Note: the PDK is modified. The flow below ran on ASAP7 with modified .lib files, in which the cells' delays, pin capacitances and power were randomly rescaled. The results are therefore not those of the original ASAP7. The other PDK files (.lef, .gds, wire RC) are unchanged.

[src/rtl/fetch_pkg.sv]
// Shared types and constants for the instruction fetch slice.
// Entry layout carried from the ROM to decode.
package fetch_pkg;

  typedef struct packed {
    logic [31:0] pc;
    logic [31:0] instr;
  } fetch_entry_t;

  localparam logic [31:0] NOP         = 32'h0000_0013;
  localparam logic [31:0] INSTR_BYTES = 32'd4;

endpackage

[src/rtl/fetch_fifo.sv]
// Prefetch queue of {pc, instr} entries between the ROM and decode.
// Flush empties the queue in one cycle; push and pop may coincide when full.
module fetch_fifo
  import fetch_pkg::*;
#(
  parameter int DEPTH = 2,
  localparam int PW   = $clog2(DEPTH),
  localparam int CW   = $clog2(DEPTH + 1)
) (
  input  logic         clk,
  input  logic         rst_n,
  input  logic         flush,
  input  logic         push,
  input  logic         pop,
  input  fetch_entry_t din,
  output fetch_entry_t head,
  output logic [CW-1:0] count,
  output logic         full
);

  fetch_entry_t  r_mem [DEPTH];
  fetch_entry_t  r_last;
  logic [PW-1:0] r_wr;
  logic [PW-1:0] r_rd;
  logic [CW-1:0] r_cnt;

  always_ff @(posedge clk or negedge rst_n) begin
    if (!rst_n) begin
      for (int i = 0; i < DEPTH; i++) begin
        r_mem[i] <= '0;
      end
      r_last <= '0;
      r_wr   <= '0;
      r_rd   <= '0;
      r_cnt  <= '0;
    end else if (flush) begin
      r_wr  <= '0;
      r_rd  <= '0;
      r_cnt <= '0;
    end else begin
      if (push) begin
        r_mem[r_wr] <= din;
        r_wr        <= r_wr + PW'(1);
      end
      if (pop) begin
        r_last <= r_mem[r_rd];
        r_rd   <= r_rd + PW'(1);
      end
      if (push && !pop) begin
        r_cnt <= r_cnt + CW'(1);
      end else if (pop && !push) begin
        r_cnt <= r_cnt - CW'(1);
      end
    end
  end

  // Empty queue keeps presenting the last consumed entry.
  assign head  = (r_cnt != '0) ? r_mem[r_rd] : r_last;
  assign count = r_cnt;
  assign full  = (r_cnt == CW'(DEPTH));

endmodule

[src/rtl/instr_fetch_unit.sv]
// Fetch stage: drives the ROM address from the PC register, queues
// returned words, and honours redirects from execute with a flush.
module instr_fetch_unit
  import fetch_pkg::*;
#(
  parameter logic [31:0] RESET_PC = 32'h0000_0000,
  parameter int          DEPTH    = 2
) (
  input  logic        clk,
  input  logic        reset,
  input  logic        fetch_en,
  output logic [31:0] instr_addr,
  input  logic [31:0] instr_data,
  input  logic        redirect_valid,
  input  logic [31:0] redirect_addr,
  output logic        out_valid,
  input  logic        out_ready,
  output logic [31:0] out_pc,
  output logic [31:0] out_instr,
  output logic        misalign
);

  localparam int CW = $clog2(DEPTH + 1);

  logic [31:0]   r_fetch_pc;
  logic          r_misalign;
  logic          w_push;
  logic          w_pop;
  logic          w_full;
  logic [CW-1:0] w_count;
  fetch_entry_t  w_din;
  fetch_entry_t  w_head;

  assign out_valid = (w_count != '0);
  assign w_pop     = out_valid & out_ready;
  assign w_push    = fetch_en & ~redirect_valid & (~w_full | w_pop);
  assign w_din     = '{pc: r_fetch_pc, instr: instr_data};

  fetch_fifo #(
    .DEPTH (DEPTH)
  ) u_fifo (
    .clk   (clk),
    .rst_n (reset),
    .flush (redirect_valid),
    .push  (w_push),
    .pop   (w_pop),
    .din   (w_din),
    .head  (w_head),
    .count (w_count),
    .full  (w_full)
  );

  always_ff @(posedge clk or negedge reset) begin
    if (!reset) begin
      r_fetch_pc <= RESET_PC;
      r_misalign <= 1'b0;
    end else begin
      r_misalign <= redirect_valid & (|redirect_addr[1:0]);
      if (redirect_valid) begin
        r_fetch_pc <= redirect_addr & ~32'h3;
      end else if (w_push) begin
        r_fetch_pc <= r_fetch_pc + INSTR_BYTES;
      end
    end
  end

  assign instr_addr = r_fetch_pc;
  assign out_pc     = w_head.pc;
  assign out_instr  = w_head.instr;
  assign misalign   = r_misalign;

endmodule
[config.mk]
export PLATFORM = asap7
export DESIGN_NAME = instr_fetch_unit
export DESIGN_NICKNAME = d
export VERILOG_FILES = /design/src/rtl/fetch_pkg.sv /design/src/rtl/fetch_fifo.sv /design/src/rtl/instr_fetch_unit.sv
export SDC_FILE = /design/constraint.sdc
export NUM_CORES = 1
export LEC_CHECK = 0
export BUFFER_PORTS_ARGS = -buffer_cell BUFx2_ASAP7_75t_R
export CAP_MARGIN = 30
export CORE_ASPECT_RATIO = 1.4
export CORE_MARGIN = 2
export CORE_UTILIZATION = 45
export CORNER = TC
export CTS_CLUSTER_SIZE = 24
export DETAILED_ROUTE_END_ITERATION = 16
export PLACE_DENSITY = 0.76
export SLEW_MARGIN = 15
export SYNTH_ARGS = -nofsm -noshare
export SYNTH_HDL_FRONTEND = slang
export SYNTH_SLANG_ARGS = --single-unit
export TC_NLDM_LIB_FILES = /design/modified/asap7sc7p5t_AO_RVT_TT_nldm_211120.lib /design/modified/asap7sc7p5t_INVBUF_RVT_TT_nldm_220122.lib /design/modified/asap7sc7p5t_OA_RVT_TT_nldm_211120.lib /design/modified/asap7sc7p5t_SIMPLE_RVT_TT_nldm_211120.lib /design/modified/asap7sc7p5t_SEQ_RVT_TT_nldm_220123.lib
[constraint.sdc]
# times in ps, capacitances in fF
create_clock -name clk -period 664 [get_ports clk]
set_input_delay 33.2 -clock clk [delete_from_list [all_inputs] [get_ports clk]]
set_output_delay 33.2 -clock clk [all_outputs]
set_load 5 [all_outputs]
[asap7_excerpts/config.mk]
# Excerpt of asap7/config.mk
# A value set with ?= is a default, which the design's own settings replace.
export DONT_USE_CELLS          = *x1p*_ASAP7* *xp*_ASAP7*
export DONT_USE_CELLS          += SDF* ICG*
export IO_PLACER_H             ?= M4
export IO_PLACER_V             ?= M5
export PLACE_DENSITY ?= 0.60
export MIN_ROUTING_LAYER       ?= M2
export MIN_CLK_ROUTING_LAYER   ?= M4
export MAX_ROUTING_LAYER       ?= M7
[asap7_excerpts/tech.lef]
# Excerpt of asap7/lef/asap7_tech_1x_201209.lef
LAYER M2
  TYPE ROUTING ;
  DIRECTION HORIZONTAL ;
  WIDTH 0.018 ;
  PITCH 0.045 0.036 ;
END M2
LAYER M3
  TYPE ROUTING ;
  DIRECTION VERTICAL ;
  PITCH 0.036 ;
  WIDTH 0.018 ;
END M3
LAYER M4
  TYPE ROUTING ;
  DIRECTION HORIZONTAL ;
  PITCH 0.048 ;
  WIDTH 0.024 ;
END M4
LAYER M5
  TYPE ROUTING ;
  DIRECTION VERTICAL ;
  PITCH 0.048 ;
  WIDTH 0.024 ;
END M5
LAYER M6
  TYPE ROUTING ;
  DIRECTION HORIZONTAL ;
  PITCH 0.064 ;
  WIDTH 0.032 ;
END M6
LAYER M7
  TYPE ROUTING ;
  DIRECTION VERTICAL ;
  PITCH 0.064 ;
  WIDTH 0.032 ;
  TYPE ROUTING ;
  DIRECTION VERTICAL ;
END M7
# Excerpt of asap7/lef/asap7sc7p5t_28_R_1x_220121a.lef
SITE asap7sc7p5t
  CLASS CORE ;
  SIZE 0.054 BY 0.270 ;
END asap7sc7p5t
[asap7_excerpts/setRC.tcl]
# Excerpt of asap7/setRC.tcl
# Resistance in kohm and capacitance in fF, per um of wire. Final timing uses extracted values instead.
set_layer_rc -layer M2 -resistance 4.62311E-02 -capacitance 1.84542E-01
set_layer_rc -layer M3 -resistance 3.63251E-02 -capacitance 1.53955E-01
set_layer_rc -layer M4 -resistance 2.03083E-02 -capacitance 1.89434E-01
set_layer_rc -layer M5 -resistance 1.93005E-02 -capacitance 1.71593E-01
set_layer_rc -layer M6 -resistance 1.18619E-02 -capacitance 1.76146E-01
set_layer_rc -layer M7 -resistance 1.25311E-02 -capacitance 1.47030E-01
set_wire_rc -signal -resistance 3.23151E-02 -capacitance 1.73323E-01
set_wire_rc -clock -resistance 5.13971E-02 -capacitance 1.44549E-01
[asap7_excerpts/modified/cells.lib]
/* modified .lib (not the original values) */
/* Excerpt of the modified library that the flow read. It holds, for a selection of cell families,
   the type with the most total area after synthesis of the first run. Some cells of the worst setup
   path after synthesis of the first run are included. Delay tables are given for some arcs of that
   path, cut to the rows and columns near its slews and loads. Where several tables fit an arc's
   edges, the slowest sets its delay; tables that set no delay on this path are left out. Further
   tables are examples, with their first few index points only. All files have the units and
   conditions of the first. Other cells, attributes and tables are omitted. */
/* /design/modified/asap7sc7p5t_AO_RVT_TT_nldm_211120.lib (modified) */
library (asap7sc7p5t_AO_RVT_TT_nldm_211120) {
  delay_model : table_lookup;
  capacitive_load_unit (1,ff);
  leakage_power_unit : "1pW";
  time_unit : "1ps";
  voltage_unit : "1V";
  nom_voltage : 0.7;
  lu_table_template (delay_template_7x7_x1) {
    variable_1 : input_net_transition;
    variable_2 : total_output_net_capacitance;
  }
  power_lut_template (power_template_7x7_x1) {
    variable_1 : input_transition_time;
    variable_2 : total_output_net_capacitance;
  }
  cell (AO211x2_ASAP7_75t_R) {
    area : 0.23328;
    pin (Y) {
      direction : output;
      function : "(A1 * A2) + (B) + (C)";
      max_capacitance : 92.16;
      timing () {
        related_pin : "C";
        timing_sense : positive_unate;
        timing_type : combinational;
        when : "(A1 * !A2 * !B)";
        cell_rise (delay_template_7x7_x1) {
          index_1 ("10, 20");
          index_2 ("1.44, 2.88");
          values ( \
            "29.0493, 33.6641", \
            "33.4005, 37.9948" \
          );
        }
      }
    }
    pin (A1) {
      direction : input;
      capacitance : 0.859419;
    }
    pin (A2) {
      direction : input;
      capacitance : 0.80977;
    }
    pin (B) {
      direction : input;
      capacitance : 0.779127;
    }
    pin (C) {
      direction : input;
      capacitance : 0.816876;
    }
  }
  cell (AO21x1_ASAP7_75t_R) {
    area : 0.08748;
    leakage_power () {
      value : 158.946;
    }
    pin (Y) {
      direction : output;
      function : "(A1 * A2) + (B)";
      max_capacitance : 46.08;
      internal_power () {
        related_pin : "B";
        when : "(!A1 * !A2)";
        rise_power (power_template_7x7_x1) {
          index_1 ("5, 10, 20");
          index_2 ("0.72, 1.44");
          values ( \
            "0.100061, 0.104075", \
            "0.0959429, 0.0997296", \
            "0.0919076, 0.0950991" \
          );
        }
      }
    }
    pin (A1) {
      direction : input;
      capacitance : 0.528224;
    }
    pin (A2) {
      direction : input;
      capacitance : 0.541519;
    }
    pin (B) {
      direction : input;
      capacitance : 0.5422;
    }
  }
}
/* /design/modified/asap7sc7p5t_INVBUF_RVT_TT_nldm_220122.lib (modified) */
library (asap7sc7p5t_INVBUF_RVT_TT_nldm_211120) {
  lu_table_template (delay_template_7x7_x1) {
    variable_1 : input_net_transition;
    variable_2 : total_output_net_capacitance;
  }
  cell (BUFx2_ASAP7_75t_R) {
    area : 0.0729;
    leakage_power () {
      value : 289.223;
    }
    pin (Y) {
      direction : output;
      function : "A";
      max_capacitance : 92.16;
    }
    pin (A) {
      direction : input;
      capacitance : 0.507565;
    }
  }
  cell (BUFx3_ASAP7_75t_R) {
    area : 0.08748;
    pin (Y) {
      direction : output;
      function : "A";
      max_capacitance : 92.16;
      timing () {
        related_pin : "A";
        timing_sense : positive_unate;
        timing_type : combinational;
        cell_fall (delay_template_7x7_x1) {
          index_1 ("10, 20, 40");
          index_2 ("2.88, 5.76, 11.52");
          values ( \
            "15.4248, 18.2427, 23.2472", \
            "18.1773, 20.9796, 25.8571", \
            "22.9182, 25.8134, 30.8365" \
          );
        }
      }
    }
    pin (A) {
      direction : input;
      capacitance : 0.59811;
    }
  }
  cell (INVx1_ASAP7_75t_R) {
    area : 0.04374;
    leakage_power () {
      value : 71.1107;
    }
    pin (Y) {
      direction : output;
      function : "!A";
      max_capacitance : 46.08;
      timing () {
        related_pin : "A";
        timing_sense : negative_unate;
        timing_type : combinational;
        cell_rise (delay_template_7x7_x1) {
          index_1 ("5, 10");
          index_2 ("0.72, 1.44, 2.88");
          values ( \
            "7.18344, 10.2349, 16.1985", \
            "9.04733, 12.0805, 18.0054" \
          );
        }
      }
    }
    pin (A) {
      direction : input;
      capacitance : 0.793508;
    }
  }
}
/* /design/modified/asap7sc7p5t_OA_RVT_TT_nldm_211120.lib (modified) */
library (asap7sc7p5t_OA_RVT_TT_nldm_211120) {
  lu_table_template (delay_template_7x7_x1) {
    variable_1 : input_net_transition;
    variable_2 : total_output_net_capacitance;
  }
  cell (OA21x2_ASAP7_75t_R) {
    area : 0.10206;
    leakage_power () {
      value : 352.088;
    }
    pin (Y) {
      direction : output;
      function : "(A1 * B) + (A2 * B)";
      max_capacitance : 92.16;
      timing () {
        related_pin : "A1";
        timing_sense : positive_unate;
        timing_type : combinational;
        cell_rise (delay_template_7x7_x1) {
          index_1 ("5, 10");
          index_2 ("1.44, 2.88");
          values ( \
            "15.1451, 17.7931", \
            "16.2372, 18.8834" \
          );
        }
      }
    }
    pin (A1) {
      direction : input;
      capacitance : 0.599059;
    }
    pin (A2) {
      direction : input;
      capacitance : 0.631682;
    }
    pin (B) {
      direction : input;
      capacitance : 0.618466;
    }
  }
}
/* /design/modified/asap7sc7p5t_SIMPLE_RVT_TT_nldm_211120.lib (modified) */
library (asap7sc7p5t_SIMPLE_RVT_TT_nldm_211120) {
  lu_table_template (delay_template_7x7_x1) {
    variable_1 : input_net_transition;
    variable_2 : total_output_net_capacitance;
  }
  power_lut_template (power_template_7x7_x1) {
    variable_1 : input_transition_time;
    variable_2 : total_output_net_capacitance;
  }
  cell (AND3x1_ASAP7_75t_R) {
    area : 0.08748;
    leakage_power () {
      value : 210.588;
    }
    pin (Y) {
      direction : output;
      function : "(A * B * C)";
      max_capacitance : 46.08;
    }
    pin (A) {
      direction : input;
      capacitance : 0.572062;
    }
    pin (B) {
      direction : input;
      capacitance : 0.536425;
    }
    pin (C) {
      direction : input;
      capacitance : 0.535721;
    }
  }
  cell (AND5x1_ASAP7_75t_R) {
    area : 0.11664;
    pin (Y) {
      direction : output;
      function : "(A * B * C * D * E)";
      max_capacitance : 368.64;
      timing () {
        related_pin : "E";
        timing_sense : positive_unate;
        timing_type : combinational;
        cell_rise (delay_template_7x7_x1) {
          index_1 ("20, 40, 80");
          index_2 ("5.76, 11.52");
          values ( \
            "64.4726, 88.4782", \
            "67.0763, 91.1008", \
            "71.2414, 95.3169" \
          );
        }
      }
    }
    pin (A) {
      direction : input;
      capacitance : 0.49999;
    }
    pin (B) {
      direction : input;
      capacitance : 0.453632;
    }
    pin (C) {
      direction : input;
      capacitance : 0.452732;
    }
    pin (D) {
      direction : input;
      capacitance : 0.454128;
    }
    pin (E) {
      direction : input;
      capacitance : 0.489873;
    }
  }
  cell (NAND2x1_ASAP7_75t_R) {
    area : 0.08748;
    leakage_power () {
      value : 185.208;
    }
    pin (Y) {
      direction : output;
      function : "(!A) + (!B)";
      max_capacitance : 46.08;
      timing () {
        related_pin : "A";
        timing_sense : negative_unate;
        timing_type : combinational;
        cell_rise (delay_template_7x7_x1) {
          index_1 ("5, 10");
          index_2 ("0.72, 1.44, 2.88");
          values ( \
            "7.05643, 9.07208, 13.0035", \
            "8.2229, 10.3047, 14.223" \
          );
        }
      }
    }
    pin (A) {
      direction : input;
      capacitance : 0.960478;
    }
    pin (B) {
      direction : input;
      capacitance : 0.960621;
    }
  }
  cell (NOR2x1_ASAP7_75t_R) {
    area : 0.08748;
    leakage_power () {
      value : 150.175;
    }
    pin (Y) {
      direction : output;
      function : "(!A * !B)";
      max_capacitance : 46.08;
      timing () {
        related_pin : "B";
        timing_sense : negative_unate;
        timing_type : combinational;
        cell_rise (delay_template_7x7_x1) {
          index_1 ("20, 40");
          index_2 ("1.44, 2.88, 5.76");
          values ( \
            "18.0407, 24.6502, 37.5022", \
            "23.2718, 31.7611, 44.9699" \
          );
        }
      }
      internal_power () {
        related_pin : "B";
        rise_power (power_template_7x7_x1) {
          index_1 ("5, 10, 20");
          index_2 ("0.72, 1.44, 2.88");
          values ( \
            "0.191588, 0.195343, 0.198041", \
            "0.185514, 0.191292, 0.192894", \
            "0.181343, 0.184422, 0.187842" \
          );
        }
      }
    }
    pin (A) {
      direction : input;
      capacitance : 0.86117;
    }
    pin (B) {
      direction : input;
      capacitance : 0.874775;
    }
  }
  cell (OR3x1_ASAP7_75t_R) {
    area : 0.08748;
    leakage_power () {
      value : 229.185;
    }
    pin (Y) {
      direction : output;
      function : "(A) + (B) + (C)";
      max_capacitance : 46.08;
    }
    pin (A) {
      direction : input;
      capacitance : 0.66249;
    }
    pin (B) {
      direction : input;
      capacitance : 0.619429;
    }
    pin (C) {
      direction : input;
      capacitance : 0.61975;
    }
  }
  cell (OR4x2_ASAP7_75t_R) {
    area : 0.11664;
    pin (Y) {
      direction : output;
      function : "(A) + (B) + (C) + (D)";
      max_capacitance : 92.16;
      timing () {
        related_pin : "A";
        timing_sense : positive_unate;
        timing_type : combinational;
        cell_fall (delay_template_7x7_x1) {
          index_1 ("10, 20");
          index_2 ("2.88, 5.76");
          values ( \
            "38.3287, 44.4614", \
            "40.1493, 46.2995" \
          );
        }
      }
    }
    pin (A) {
      direction : input;
      capacitance : 0.665562;
    }
    pin (B) {
      direction : input;
      capacitance : 0.617766;
    }
    pin (C) {
      direction : input;
      capacitance : 0.614123;
    }
    pin (D) {
      direction : input;
      capacitance : 0.633627;
    }
  }
  cell (TIEHIx1_ASAP7_75t_R) {
    area : 0.04374;
    leakage_power () {
      value : 1.04343;
    }
    pin (H) {
      direction : output;
      function : "1";
    }
  }
}
/* /design/modified/asap7sc7p5t_SEQ_RVT_TT_nldm_220123.lib (modified) */
library (asap7sc7p5t_SEQ_RVT_TT_nldm_220123) {
  lu_table_template (delay_template_7x7) {
    variable_1 : input_net_transition;
    variable_2 : total_output_net_capacitance;
  }
  power_lut_template (passive_power_template_7x1) {
    variable_1 : input_transition_time;
  }
  cell (DFFASRHQNx1_ASAP7_75t_R) {
    area : 0.37908;
    leakage_power () {
      value : 412.634;
    }
    pin (QN) {
      direction : output;
      function : "IQN";
      max_capacitance : 46.08;
      timing () {
        related_pin : "CLK";
        timing_sense : non_unate;
        timing_type : rising_edge;
        cell_fall (delay_template_7x7) {
          index_1 ("5, 10");
          index_2 ("2.88, 5.76");
          values ( \
            "60.4945, 72.5808", \
            "62.0509, 74.1371" \
          );
        }
      }
    }
    pin (CLK) {
      direction : input;
      capacitance : 0.583253;
      internal_power () {
        when : "(!D * !RESETN * !SETN * !QN)";
        rise_power (passive_power_template_7x1) {
          index_1 ("5, 10");
          values ( \
            "0.141517, 0.139977" \
          );
        }
      }
    }
    pin (D) {
      direction : input;
      capacitance : 0.707716;
    }
    pin (RESETN) {
      direction : input;
      capacitance : 0.932135;
    }
    pin (SETN) {
      direction : input;
      capacitance : 1.36011;
    }
    ff (IQN,IQNN) {
      clear : "!SETN";
      clocked_on : "CLK";
      next_state : "!D";
      preset : "!RESETN";
    }
  }
}
# results with the modified .lib
; ---- Use of the excerpt's cells after synthesis of the first run
[synth_cell_usage]
columns = cell_type, n, area_um2
row1 = DFFASRHQNx1, 221, 83.777
row2 = AO21x1, 221, 19.333
row3 = NOR2x1, 170, 14.872
row4 = OA21x2, 131, 13.370
row5 = NAND2x1, 97, 8.486
row6 = BUFx2, 95, 6.926
row7 = INVx1, 105, 4.593
row8 = OR3x1, 51, 4.461
row9 = AND3x1, 34, 2.974
row10 = AO211x2, 2, 0.467
row11 = AND5x1, 1, 0.117
row12 = OR4x2, 1, 0.117
row13 = BUFx3, 1, 0.087
row14 = TIEHIx1, 1, 0.044
row15 = types not in the excerpt (17), 76, 8.646
row16 = all cells, 1207, 168.268

; ---- Slew, load and delay along the worst setup path after synthesis of the first run
; OpenSTA, ideal clock, no wires.
[synth_launch]
kind = reg-to-reg
launch_clock_arrival_ps = 0.0
[synth_path_arcs]
columns = cell_type, pins, edge_in_out, in_slew_ps, output_load_fF, arc_delay_ps, t_out_ps
row1 = DFFASRHQNx1, CLK -> QN, rise -> fall, 0.0, 3.99, 63.6, 63.6
row2 = OR5x1, D -> Y, fall -> fall, 40.7, 0.60, 42.1, 105.7
row3 = BUFx3, A -> Y, fall -> fall, 12.7, 5.07, 18.3, 124.0
row4 = OR4x2, A -> Y, fall -> fall, 12.0, 5.14, 43.5, 167.5
row5 = NOR2x1, B -> Y, fall -> rise, 25.3, 3.11, 27.6, 195.1
row6 = AND5x1, E -> Y, rise -> rise, 38.4, 0.82, 46.2, 241.3
row7 = AO211x2, C -> Y, rise -> rise, 19.0, 0.71, 30.6, 272.0
[synth_capture]
arrival_ps = 272.0
required_ps = 643.1
setup_slack_ps = 371.2

# results with the modified .lib
==> impl_summary.log, run 1 <==
INFO  metric viasPerCell = 6.88
INFO  metric post-route-drc-count = 0
INFO  metric cp-endpoint = u_fifo.r_mem[106]
INFO  metric timing.rr.start = u_fifo.count[1]
INFO  metric timing.final.max_slew_violations = 0
INFO  metric drtIter0Drc = 358
INFO  metric pwr_density = 5660 mW/mm²
INFO  metric max-cap-violations = 0
INFO  metric total_power = 1.12 mW
INFO  metric multiInputGateArea = 72.7 µm²
INFO  metric mappedNetlistArea = 168 µm²
INFO  metric cpMaxStageDelayCell = NAND2x1
INFO  metric synth_ff_type = DFFASRHQNx1
INFO  metric clockRootBuffer = BUFx8
INFO  metric finalWorstSetupSlack = 205 ps
INFO  metric synthXorXnorAreaFrac = 0%
INFO  metric die_height = 26.9 µm
INFO  metric reg_clk_slew_reported_paths = 15 ps
INFO  metric timing.max_slew.rel_slack = 22.1%
INFO  metric wire_length_of_the_first_global_routing_pass = 5680 µm
INFO  metric data_required_time_of_the_worst_path = 705 ps
INFO  metric hold_path.class = in -> async
INFO  metric outcome = finished, final reports clean
INFO  metric std_cell_rows = 84
INFO  metric areaGrowthSynthToFinish = 17.7%
INFO  metric postLayoutCoreUtil = 53.7%
INFO  metric place.detailed.hpwl = 2480 µm
INFO  metric synth.distinct_cells = 31
INFO  metric ys.warnings.count = 1
INFO  metric die-width = 20.3 µm
INFO  metric floorplan.initialDensity = 45.6%
INFO  metric dominant_combinational_cell_family_by_area_after_synthesis = compound AO/OA/AOI/OAI gates
INFO  metric placed_cells_incl_taps = 1674
INFO  metric share_of_final_layout_standard_cells_stronger_than_drive_strength_1 = 25.4%
INFO  metric routed-via-count = 12000
INFO  metric r2r_setup_slack = 205 ps
INFO  metric antenna_cells = 0
INFO  metric clock_tree.buffer_depth = 3
INFO  metric syn-instance-count = 1207
INFO  metric synth.yosys.seq_area_share = 49.8%
INFO  metric synth-simple-area-share = 20.7%
INFO  metric synth-async-reset-ratio = 100%
INFO  metric worst-endpoint-arrival = 501 ps
INFO  metric firstDrtPassIters = 4
INFO  metric final.fill_count = 1941
INFO  metric fin_hold_ws = 1.32 ps
INFO  metric critPathCaptureType = register
INFO  metric final-hold-violation-count = 0
INFO  metric synth_adder_area_share = 0%
INFO  metric tightest_pin_transition = 249 ps
INFO  metric finalWirelength = 3620 µm
INFO  metric placeableCoreArea = 369 µm²
INFO  metric cts_max_level = 1
INFO  metric ir_worst_vdd = 0.00383 V
INFO  metric vias_in_the_first_global_route = 10700
INFO  metric dieArea = 547 µm²
INFO  metric register_area = 83.8 µm²
INFO  metric leakage = 210 nW
INFO  metric path_cells = NOR2x1, AOI211x1, NAND2x1, BUFx3, OA21x2
INFO  metric gpl.final_weighted_congestion = 0.539
INFO  metric final.period_utilization = 69.2%
INFO  metric drtAntennaViolNets = 0
INFO  metric synthesis.area_per_instance = 0.139 µm²
INFO  metric timing_worst_setup_path_type = reg -> reg
INFO  metric average_routed_wire_per_standard_cell = 2.07 µm
INFO  metric dp_slack = 217 ps
INFO  metric synth-seq-cells = 221
INFO  metric tritoncts_num_sinks = 221
INFO  metric cts_setup_buffers = 0
INFO  metric num_io_pins = 167
INFO  metric globalRouteTotalUtil = 7.71%
INFO  metric cpPeakStageDelay = 131 ps
INFO  metric timing.final.setup_violations = 0
INFO  metric most-common-layout-cells = 221 x AO21x1, 221 x DFFASRHQNx1, 221 x TIEHIx1
INFO  metric cts_buffers = 15
INFO  metric final_area = 198 µm²
INFO  metric overflow = 0
INFO  metric worst_setup_path_startpoint = u_fifo.count[1]
INFO  metric area_fraction_in_compound_gates_after_synthesis = 22.5%
INFO  metric port-buffer-count = 162
INFO  metric worst_r2r_endpoint = u_fifo.r_mem[106]
INFO  metric finish.net_count = 1638
INFO  metric dpl_cell_area = 189 µm²
INFO  metric startpoint_type = register
INFO  metric tritoncts = built
INFO  metric fmaxAchievable = 2.18 GHz
INFO  metric insertion_delay = 62 ps
INFO  metric setup-tns-final = 0 ps
INFO  metric grt_max_degree = 129
INFO  metric critical_path_peak_fanout = 33
INFO  metric min_period = 459 ps
INFO  metric final.setup_skew = 7.21 ps
INFO  metric grt_setup_unrepaired = false
INFO  metric finish.cell_count_without_fillers = 1745
INFO  metric worstRegToRegCells = 5
[timing repair]
action / 4_1_cts / 5_1_grt
resized for setup: 0 / 0
endpoints found under the hold margin: 71 / 0
hold buffers: 46 / 0
[final cells by class]
class	instances	area share [%]
Tap cell	168	2.47
Sequential cell	221	42.3
Inverter	105	2.32
Clock buffer	19	2.62
Tie cell	225	4.97
Timing Repair Buffer	219	8.28
Clock inverter	6	0.346
Multi-Input combinational cell	782	36.7
[report_power, final]
| part | leakage [nW] | switching [mW] | internal, mW | total, mW |
|---|---|---|---|---|
| combinational | 137 | 0.286 | 0.205 | 0.491 |
| clock | 17.9 | 0.165 | 0.129 | 0.294 |
| sequential | 55.6 | 0.0732 | 0.262 | 0.336 |
| total | 210 | 0.524 | 0.597 | 1.12 |
[cell families after synthesis]
| group | Yosys count |
|---|---|
| AO/OA/AOI/OAI | 391 |
| buffers and inverters | 202 |
| flip-flops | 221 |
| other | 2 |
| AND/OR/NAND/NOR | 391 |
[critical path: cells and delay by family (launching register included)]
kind | cells | cell delay, ps
buffers and inverters | 1 | 57
flip-flops | 1 | 69
AO/OA/AOI/OAI | 2 | 134
AND/OR/NAND/NOR | 2 | 165
[sequential cells by signal (all words and copies together) (netlist names)]
| name | count |
|---|---|
| instr_addr | 30 |
| misalign | 1 |
| u_fifo.count | 2 |
| u_fifo.r_last | 62 |
| u_fifo.r_mem | 124 |
| u_fifo.r_rd | 1 |
| u_fifo.r_wr | 1 |
[synthesized netlist by cell type, drive strengths merged (8+ instances only)]
| cell type | instances | area share [%] |
|---|---|---|
| INV | 105 | 2.7 |
| BUF | 97 | 4.3 |
| OA21 | 131 | 7.9 |
| AND3 | 34 | 1.8 |
| AO21 | 223 | 12 |
| OR4 | 10 | 0.62 |
| DFFASRHQN | 221 | 50 |
| OR2 | 9 | 0.47 |
| NOR2 | 170 | 8.8 |
| AO32 | 14 | 0.97 |
| OR3 | 51 | 2.7 |
| NAND2 | 97 | 5.0 |
| AND2 | 8 | 0.42 |
[worst min-delay path by stage]
stage | from | endpoint | slack, ps | depth (start not counted)
5_1_grt | instr_data[29] | u_fifo.r_mem[93] | 1 | 2
2_1_floorplan | reset | instr_addr[10] | 14 | 0
3_3_place_gp | reset | u_fifo.r_last[10] | 49 | 1
4_1_cts | instr_data[29] | u_fifo.r_mem[93] | 0.8 | 2
6_report | reset | u_fifo.r_last[9] | 1 | 3
3_5_place_dp | reset | u_fifo.r_last[10] | 47 | 1
[per-layer routing]
layer / wire length, µm / part of all wire (%) / GRT usage (%)
M7: 0 / 0 / 0
M6: 0 / 0 / 0
M5: 87 / 2.4 / 1.46
M4: 421 / 12 / 2.27
M3: 1800 / 50 / 15.9
M2: 1310 / 36 / 17.9
Power figures use the tool's default switching activity.
==> run 2: changes to the inputs <==
--- a/config.mk
+++ b/config.mk
@@ -13,7 +13,7 @@
 export CORNER = TC
 export CTS_CLUSTER_SIZE = 24
 export DETAILED_ROUTE_END_ITERATION = 16
-export PLACE_DENSITY = 0.76
+export PLACE_DENSITY = 0.79
 export SLEW_MARGIN = 15
 export SYNTH_ARGS = -nofsm -noshare
 export SYNTH_HDL_FRONTEND = slang
==> constraint.sdc (replaced) <==
# times in ps, capacitances in fF
create_clock -name clk -period 420 [get_ports clk]
set_input_delay 21 -clock clk [delete_from_list [all_inputs] [get_ports clk]]
set_output_delay 21 -clock clk [all_outputs]
set_load 5 [all_outputs]
# results with the modified .lib
==> impl_summary.log, run 2 (synthesis results as in run 1) <==
INFO  metric die_height = 26.9 µm (unchanged)
INFO  metric pwr_density = 8740 mW/mm² (+54%)
INFO  metric wire_length_of_the_first_global_routing_pass = 5900 µm (+3.9%)
INFO  metric hold_buffers = 95 (+110%)
INFO  metric m2Wirelength = 1300 µm (-0.76%)
INFO  metric tightest_pin_transition = 222 ps (-27.1 ps)
INFO  metric postLayoutCoreUtil = 55.3% (+1.6 points)
INFO  metric drtAntennaViolNets = 0 (unchanged)
INFO  metric die-width = 20.3 µm (unchanged)
INFO  metric finalWirelength = 3740 µm (+3.3%)
INFO  metric path_cells = NAND2x1, BUFx6f, NOR2x1, AO21x1, BUFx2
INFO  metric max-cap-violations = 0 (unchanged)
INFO  metric areaGrowthSynthToFinish = 21.1%
INFO  metric data_required_time_of_the_worst_path = 399 ps (-306 ps)
INFO  metric dieArea = 547 µm² (unchanged)
INFO  metric insertion_delay = 62 ps (about the same)
INFO  metric std_cell_rows = 84 (unchanged)
INFO  metric final.fill_count = 1835 (-5.5%)
INFO  metric average_routed_wire_per_standard_cell = 2.06 µm (-0.61%)
INFO  metric clockRootBuffer = BUFx8
INFO  metric placeableCoreArea = 369 µm² (unchanged)
INFO  metric m3_length = 1880 µm (+4.3%)
INFO  metric min_period = 380 ps
INFO  metric outcome = finished, final reports clean
INFO  metric place.detailed.hpwl = 2590 µm (+4.4%)
INFO  metric num_io_pins = 167 (unchanged)
INFO  metric max_reg_flops = 124 (unchanged)
INFO  metric share_of_final_layout_standard_cells_stronger_than_drive_strength_1 = 28.5% (+3.1 points)
INFO  metric antenna_cells = 0 (unchanged)
INFO  metric timing.max_slew.rel_slack = 30.6% (+8.5 points)
INFO  metric grt_setup_unrepaired = false
INFO  metric worst-endpoint-arrival = 359 ps (-141 ps)
INFO  metric cts_setup_buffers = 0 (unchanged)
INFO  metric cts_max_level = 1 (unchanged)
INFO  metric ir_worst_vdd = 0.00540 V (+41%)
INFO  metric finish.net_count = 1706 (+4.2%)
INFO  metric fmaxAchievable = 2.63 GHz
INFO  metric floorplan.initialDensity = 45.6% (unchanged)
INFO  metric clock_tree.buffer_depth = 3 (unchanged)
INFO  metric critPathCaptureType = output port
INFO  metric leakage = 226 nW (+7.2%)
INFO  metric final.period_utilization = 90.5%
INFO  metric detailroute.wirelength.m4 = 469 µm (+11%)
INFO  metric vias_in_the_first_global_route = 11300 (+5.2%)
INFO  metric globalRouteTotalUtil = 8.01% (+0.30 points)
INFO  metric startpoint_type = register
INFO  metric resize_count_post_cts = 0 (unchanged)
INFO  metric firstDrtPassIters = 6 (+2)
INFO  metric mostFrequentLayoutCell = BUFx2
INFO  metric tritoncts_num_sinks = 221 (unchanged)
INFO  metric routed-via-count = 12500 (+3.8%)
INFO  metric setup-tns-final = 0 ps (unchanged)
INFO  metric tritoncts = built
INFO  metric grt_max_degree = 129 (unchanged)
INFO  metric final.setup_skew = 6.81 ps (-0.403 ps)
INFO  metric drtIter0Drc = 328 (-8.4%)
INFO  metric final-hold-violation-count = 0 (unchanged)
INFO  metric timing.final.max_slew_violations = 0 (unchanged)
INFO  metric post-route-drc-count = 0 (unchanged)
INFO  metric overflow = 0 (unchanged)
INFO  metric timing.final.setup_violations = 0 (unchanged)
INFO  metric reg_clk_slew_reported_paths = 14 ps (about the same)
INFO  metric cts_buffers = 15 (unchanged)
INFO  metric cpPeakStageDelay = 79 ps (-52 ps)
INFO  metric viasPerCell = 6.87 (-0.13%)
INFO  metric timing_worst_setup_path_type = reg -> out
INFO  metric port-buffer-count = 162 (unchanged)
INFO  metric critical_path_peak_fanout = 128 (+290%)
INFO  metric hold_path.class = in -> reg
INFO  metric largest_register = u_fifo.r_mem
INFO  metric cpMaxStageDelayCell = DFFASRHQNx1
INFO  metric gpl.final_weighted_congestion = 0.542 (+0.61%)
INFO  metric most-common-layout-cells = 257 x BUFx2, 221 x AO21x1, 221 x DFFASRHQNx1, 221 x TIEHIx1, 170 x NOR2x1
-- run 2: cell count changes in the layout (fill, tap and decap cells not counted), moves of 2 or more --
| cell | previous run | this run |
|---|---|---|
| BUFx2 | 207 | 257 |
| BUFx16f | 12 | 14 |
| BUFx10 | 4 | 1 |
| INVx3 | 2 | 0 |
| BUFx6f | 4 | 8 |
| BUFx3 | 7 | 23 |
-- run 2: path summary, 6_finish.rpt --
check | start | end | slack, ps | cells past startpoint
hold reg to reg | u_fifo.r_mem[106] | u_fifo.r_mem[106] | 58 | 2
setup / recovery | u_fifo.count[0] | out_instr[7] | 40 | 5
hold / removal | redirect_addr[13] | instr_addr[13] | 3 | 3
max in group asynchronous | reset | u_fifo.r_mem[63] | 338 | 7
setup reg to reg | u_fifo.count[1] | instr_addr[11] | 72 | 6
min in group asynchronous | reset | u_fifo.r_last[7] | 3 | 5
-- run 2: stage by stage --
step	hold slack, ps	std cells	worst slack, ps	power (mW)	instance area, µm²
3_3_place_gp	39.1	1690	89.7	1.30	190
3_5_place_dp	39.1	1690	82.1	1.31	190
5_1_grt	0.782	1814	30.1	1.86	204
2_1_floorplan	1.95	1430	127	1.16	178
6_report	2.75	1814	39.7	1.78	204
4_1_cts	1.14	1811	64.0	1.79	203
-- run 2: power breakdown --
part | switching, mW | internal [mW] | leakage [nW]
sequential | 0.116 | 0.415 | 55.6
combinational | 0.456 | 0.332 | 153
clock | 0.266 | 0.194 | 17.1
total | 0.839 | 0.941 | 226
-- run 2: worst max-delay path: cells and delay by family (launching register included) --
| kind | cells | cell delay, ps |
|---|---|---|
| flops | 1 | 79 |
| simple gates | 2 | 55 |
| buf+inv | 2 | 64 |
| compound gates | 1 | 37 |
-- run 2: final cells by class --
type / count / area (µm²) / share of cell area [%]
inverters: 105 / 4.59 / 2.25
clock inverters: 6 / 0.787 / 0.386
flip-flops and latches: 221 / 83.8 / 41.1
multi-input cells: 782 / 72.7 / 35.6
clock buffers: 20 / 4.93 / 2.42
well taps: 168 / 4.90 / 2.40
tie cells: 225 / 9.84 / 4.83
repair buffers: 287 / 22.3 / 11.0
-- run 2: layer usage --
layer / vias to the layer above / share of wire (%) / GRT usage, %
M1: 4637 / - / -
M6: 0 / 0 / 0
M4: 89 / 13 / 2.34
M2: 6945 / 35 / 18.5
M5: 0 / 2.4 / 1.54
M7: - / 0 / 0
M3: 793 / 50 / 16.6
==> run 3: changes to the inputs <==
--- a/config.mk
+++ b/config.mk
@@ -13,7 +13,7 @@
 export CORNER = TC
 export CTS_CLUSTER_SIZE = 24
 export DETAILED_ROUTE_END_ITERATION = 16
-export PLACE_DENSITY = 0.79
+export PLACE_DENSITY = 0.76
 export SLEW_MARGIN = 15
 export SYNTH_ARGS = -nofsm -noshare
 export SYNTH_HDL_FRONTEND = slang
==> constraint.sdc (replaced) <==
# times in ps, capacitances in fF
create_clock -name clk -period 370 [get_ports clk]
set_input_delay 18.5 -clock clk [delete_from_list [all_inputs] [get_ports clk]]
set_output_delay 18.5 -clock clk [all_outputs]
set_load 5 [all_outputs]
# results with the modified .lib
==> impl_summary.log, run 3 (synthesis results as in run 1) <==
INFO  metric drtAntennaViolNets = 0 (unchanged)
INFO  metric std_cell_rows = 84 (unchanged)
INFO  metric dieArea = 547 µm² (unchanged)
INFO  metric insertion_delay = 60 ps (-2 ps)
INFO  metric ir_worst_vdd = 0.00567 V (+5.0%)
INFO  metric fin_hold_ws = 2.69 ps (-0.0615 ps)
INFO  metric place.detailed.hpwl = 2580 µm (-0.31%)
INFO  metric timing.rr.start = u_fifo.count[1]
INFO  metric outcome = finished, final reports clean
INFO  metric viasPerCell = 6.83 (-0.57%)
INFO  metric setup-tns-final = 0 ps (unchanged)
INFO  metric worst-endpoint-arrival = 338 ps (-22 ps)
INFO  metric die-width = 20.3 µm (unchanged)
INFO  metric path_cells = NAND2x1, BUFx3, NOR2x1, AO21x1, BUFx2
INFO  metric finish.net_count = 1713 (+0.41%)
INFO  metric max-cap-violations = 0 (unchanged)
INFO  metric max_reg_flops = 124 (unchanged)
INFO  metric worstRegToRegCells = 5 (-1)
INFO  metric port-buffer-count = 162 (unchanged)
INFO  metric drtIter0Drc = 269 (-18%)
INFO  metric wire_length_of_the_first_global_routing_pass = 5910 µm (+0.20%)
INFO  metric overflow = 0 (unchanged)
INFO  metric most-common-layout-cells = 260 x BUFx2, 221 x AO21x1, 221 x DFFASRHQNx1, 221 x TIEHIx1, 170 x NOR2x1
INFO  metric mostFrequentLayoutCell = BUFx2
INFO  metric hold_path_depth = 3 (unchanged)
INFO  metric grt_setup_unrepaired = false
INFO  metric cts_setup_buffers = 0 (unchanged)
INFO  metric min-delay-start = redirect_addr[13]
INFO  metric data_required_time_of_the_worst_path = 352 ps (-48 ps)
INFO  metric post-route-drc-count = 0 (unchanged)
INFO  metric finalWirelength = 3700 µm (-1.1%)
INFO  metric share_of_final_layout_standard_cells_stronger_than_drive_strength_1 = 28.7% (+0.22 points)
INFO  metric routed-via-count = 12400 (-0.30%)
INFO  metric clockRootBuffer = BUFx8
INFO  metric startpoint_type = register
INFO  metric timing.final.max_slew_violations = 0 (unchanged)
INFO  metric leakage = 226 nW (+0.13%)
INFO  metric antenna_cells = 0 (unchanged)
INFO  metric r2r_setup_slack = 29 ps (-44 ps)
INFO  metric grt_max_degree = 74 (-43%)
INFO  metric hold_path.class = in -> reg
INFO  metric cpMaxStageDelayCell = DFFASRHQNx1
INFO  metric placeableCoreArea = 369 µm² (unchanged)
INFO  metric die_height = 26.9 µm (unchanged)
INFO  metric globalRouteTotalUtil = 7.98% (-0.035 points)
INFO  metric critPathTopFamily = flip-flops
INFO  metric cpPeakStageDelay = 79 ps (about the same)
INFO  metric average_routed_wire_per_standard_cell = 2.03 µm (-1.3%)
INFO  metric timing.final.setup_violations = 0 (unchanged)
INFO  metric critPathCaptureType = output port
INFO  metric vias_in_the_first_global_route = 11400 (+0.68%)
INFO  metric tritoncts = built
INFO  metric pwr_density = 9780 mW/mm² (+12%)
INFO  metric critical_path_peak_fanout = 44 (-66%)
INFO  metric largest_register = u_fifo.r_mem
INFO  metric areaGrowthSynthToFinish = 21.1% (about the same)
INFO  metric floorplan.initialDensity = 45.6% (unchanged)
INFO  metric num_io_pins = 167 (unchanged)
INFO  metric tritoncts_num_sinks = 221 (unchanged)
INFO  metric cts_buffers = 15 (unchanged)
INFO  metric hold-path-endpoint = instr_addr[13]
INFO  metric reg_clk_slew_reported_paths = 14 ps (about the same)
INFO  metric worst_r2r_endpoint = u_fifo.r_mem[43]
INFO  metric cp_num_buf_inv = 2 (unchanged)
INFO  metric path_depth = 5 (unchanged)
INFO  metric cts_max_level = 1 (unchanged)
INFO  metric min_period = 356 ps
INFO  metric firstDrtPassIters = 4 (-2)
INFO  metric final-hold-violation-count = 0 (unchanged)
INFO  metric fmaxAchievable = 2.81 GHz
INFO  metric tightest_pin_transition = 231 ps (+8.99 ps)
INFO  metric final.setup_skew = 6.24 ps (-0.571 ps)
INFO  metric final.period_utilization = 96.3%
INFO  metric clock_tree.buffer_depth = 3 (unchanged)
INFO  metric timing.max_slew.rel_slack = 27.8% (-2.8 points)
INFO  metric timing_worst_setup_path_type = reg -> out
INFO  metric gpl.final_weighted_congestion = 0.537 (-1.1%)
run 3: changes by cell type in the layout (fill, tap and decap cells not counted), sizes merged:
cell,change
BUF,+7
INV,-2
run 3: worst max path at each step:
stage	startpoint	to	slack, ps
2_1_floorplan	instr_addr[5]	instr_addr[22]	77
3_3_place_gp	u_fifo.count[1]	u_fifo.r_mem[42]	43
3_5_place_dp	u_fifo.count[1]	u_fifo.r_mem[42]	37
4_1_cts	u_fifo.count[0]	out_pc[17]	20
5_1_grt	u_fifo.count[0]	out_instr[27]	1
6_report	u_fifo.count[0]	out_instr[26]	14
run 3: worst reg2reg max path: cells and delay by family, from the launching register on:
kind	cells	stage delay, ps
buffers and inverters	1	61
flip-flops	1	66
AND/OR/NAND/NOR	2	131
AO/OA/AOI/OAI	2	64
run 3: power by group:
part / switching (mW) / internal, mW
clock: 0.285 / 0.210
sequential: 0.131 / 0.471
combinational: 0.519 / 0.378
total: 0.935 / 1.06
run 3: layout make-up:
type,count,area (µm²)
clock buffers,20,4.81
clock inverters,4,0.539
multi-input cells,782,72.7
well taps,168,4.90
fillers,1869,165
tie cells,225,9.84
repair buffers,294,22.7
inverters,105,4.59
flip-flops and latches,221,83.8
run 3: metal layers:
metal,up-vias,track usage [%],wire length (µm)
M7,-,0,0
M6,0,0,0
M5,0,1.36,79
M4,83,2.44,460
M3,802,16.4,1840
M2,6893,18.6,1310
M1,4649,-,-
run 3: per-stage QoR:
| stage | total power, mW | std cells | util [%] | setup slack, ps | cell area [µm²] |
|---|---|---|---|---|---|
| after floorplan | 1.32 | 1430 | - | 77.2 | 178 |
| after global placement | 1.48 | 1696 | 51.9 | 42.6 | 191 |
| after detailed placement | 1.49 | 1696 | 51.9 | 36.9 | 191 |
| after CTS | 2.01 | 1818 | 55.3 | 20.4 | 204 |
| after global routing | 2.08 | 1819 | 55.3 | 0.980 | 204 |
| final | 1.99 | 1819 | 55.3 | 13.7 | 204 |
run 3: what timing repair did:
action,CTS,global route
hold buffers,98,1
resized for setup,0,0
hold endpoints to repair,123,1
endpoints found under the setup margin,0,0
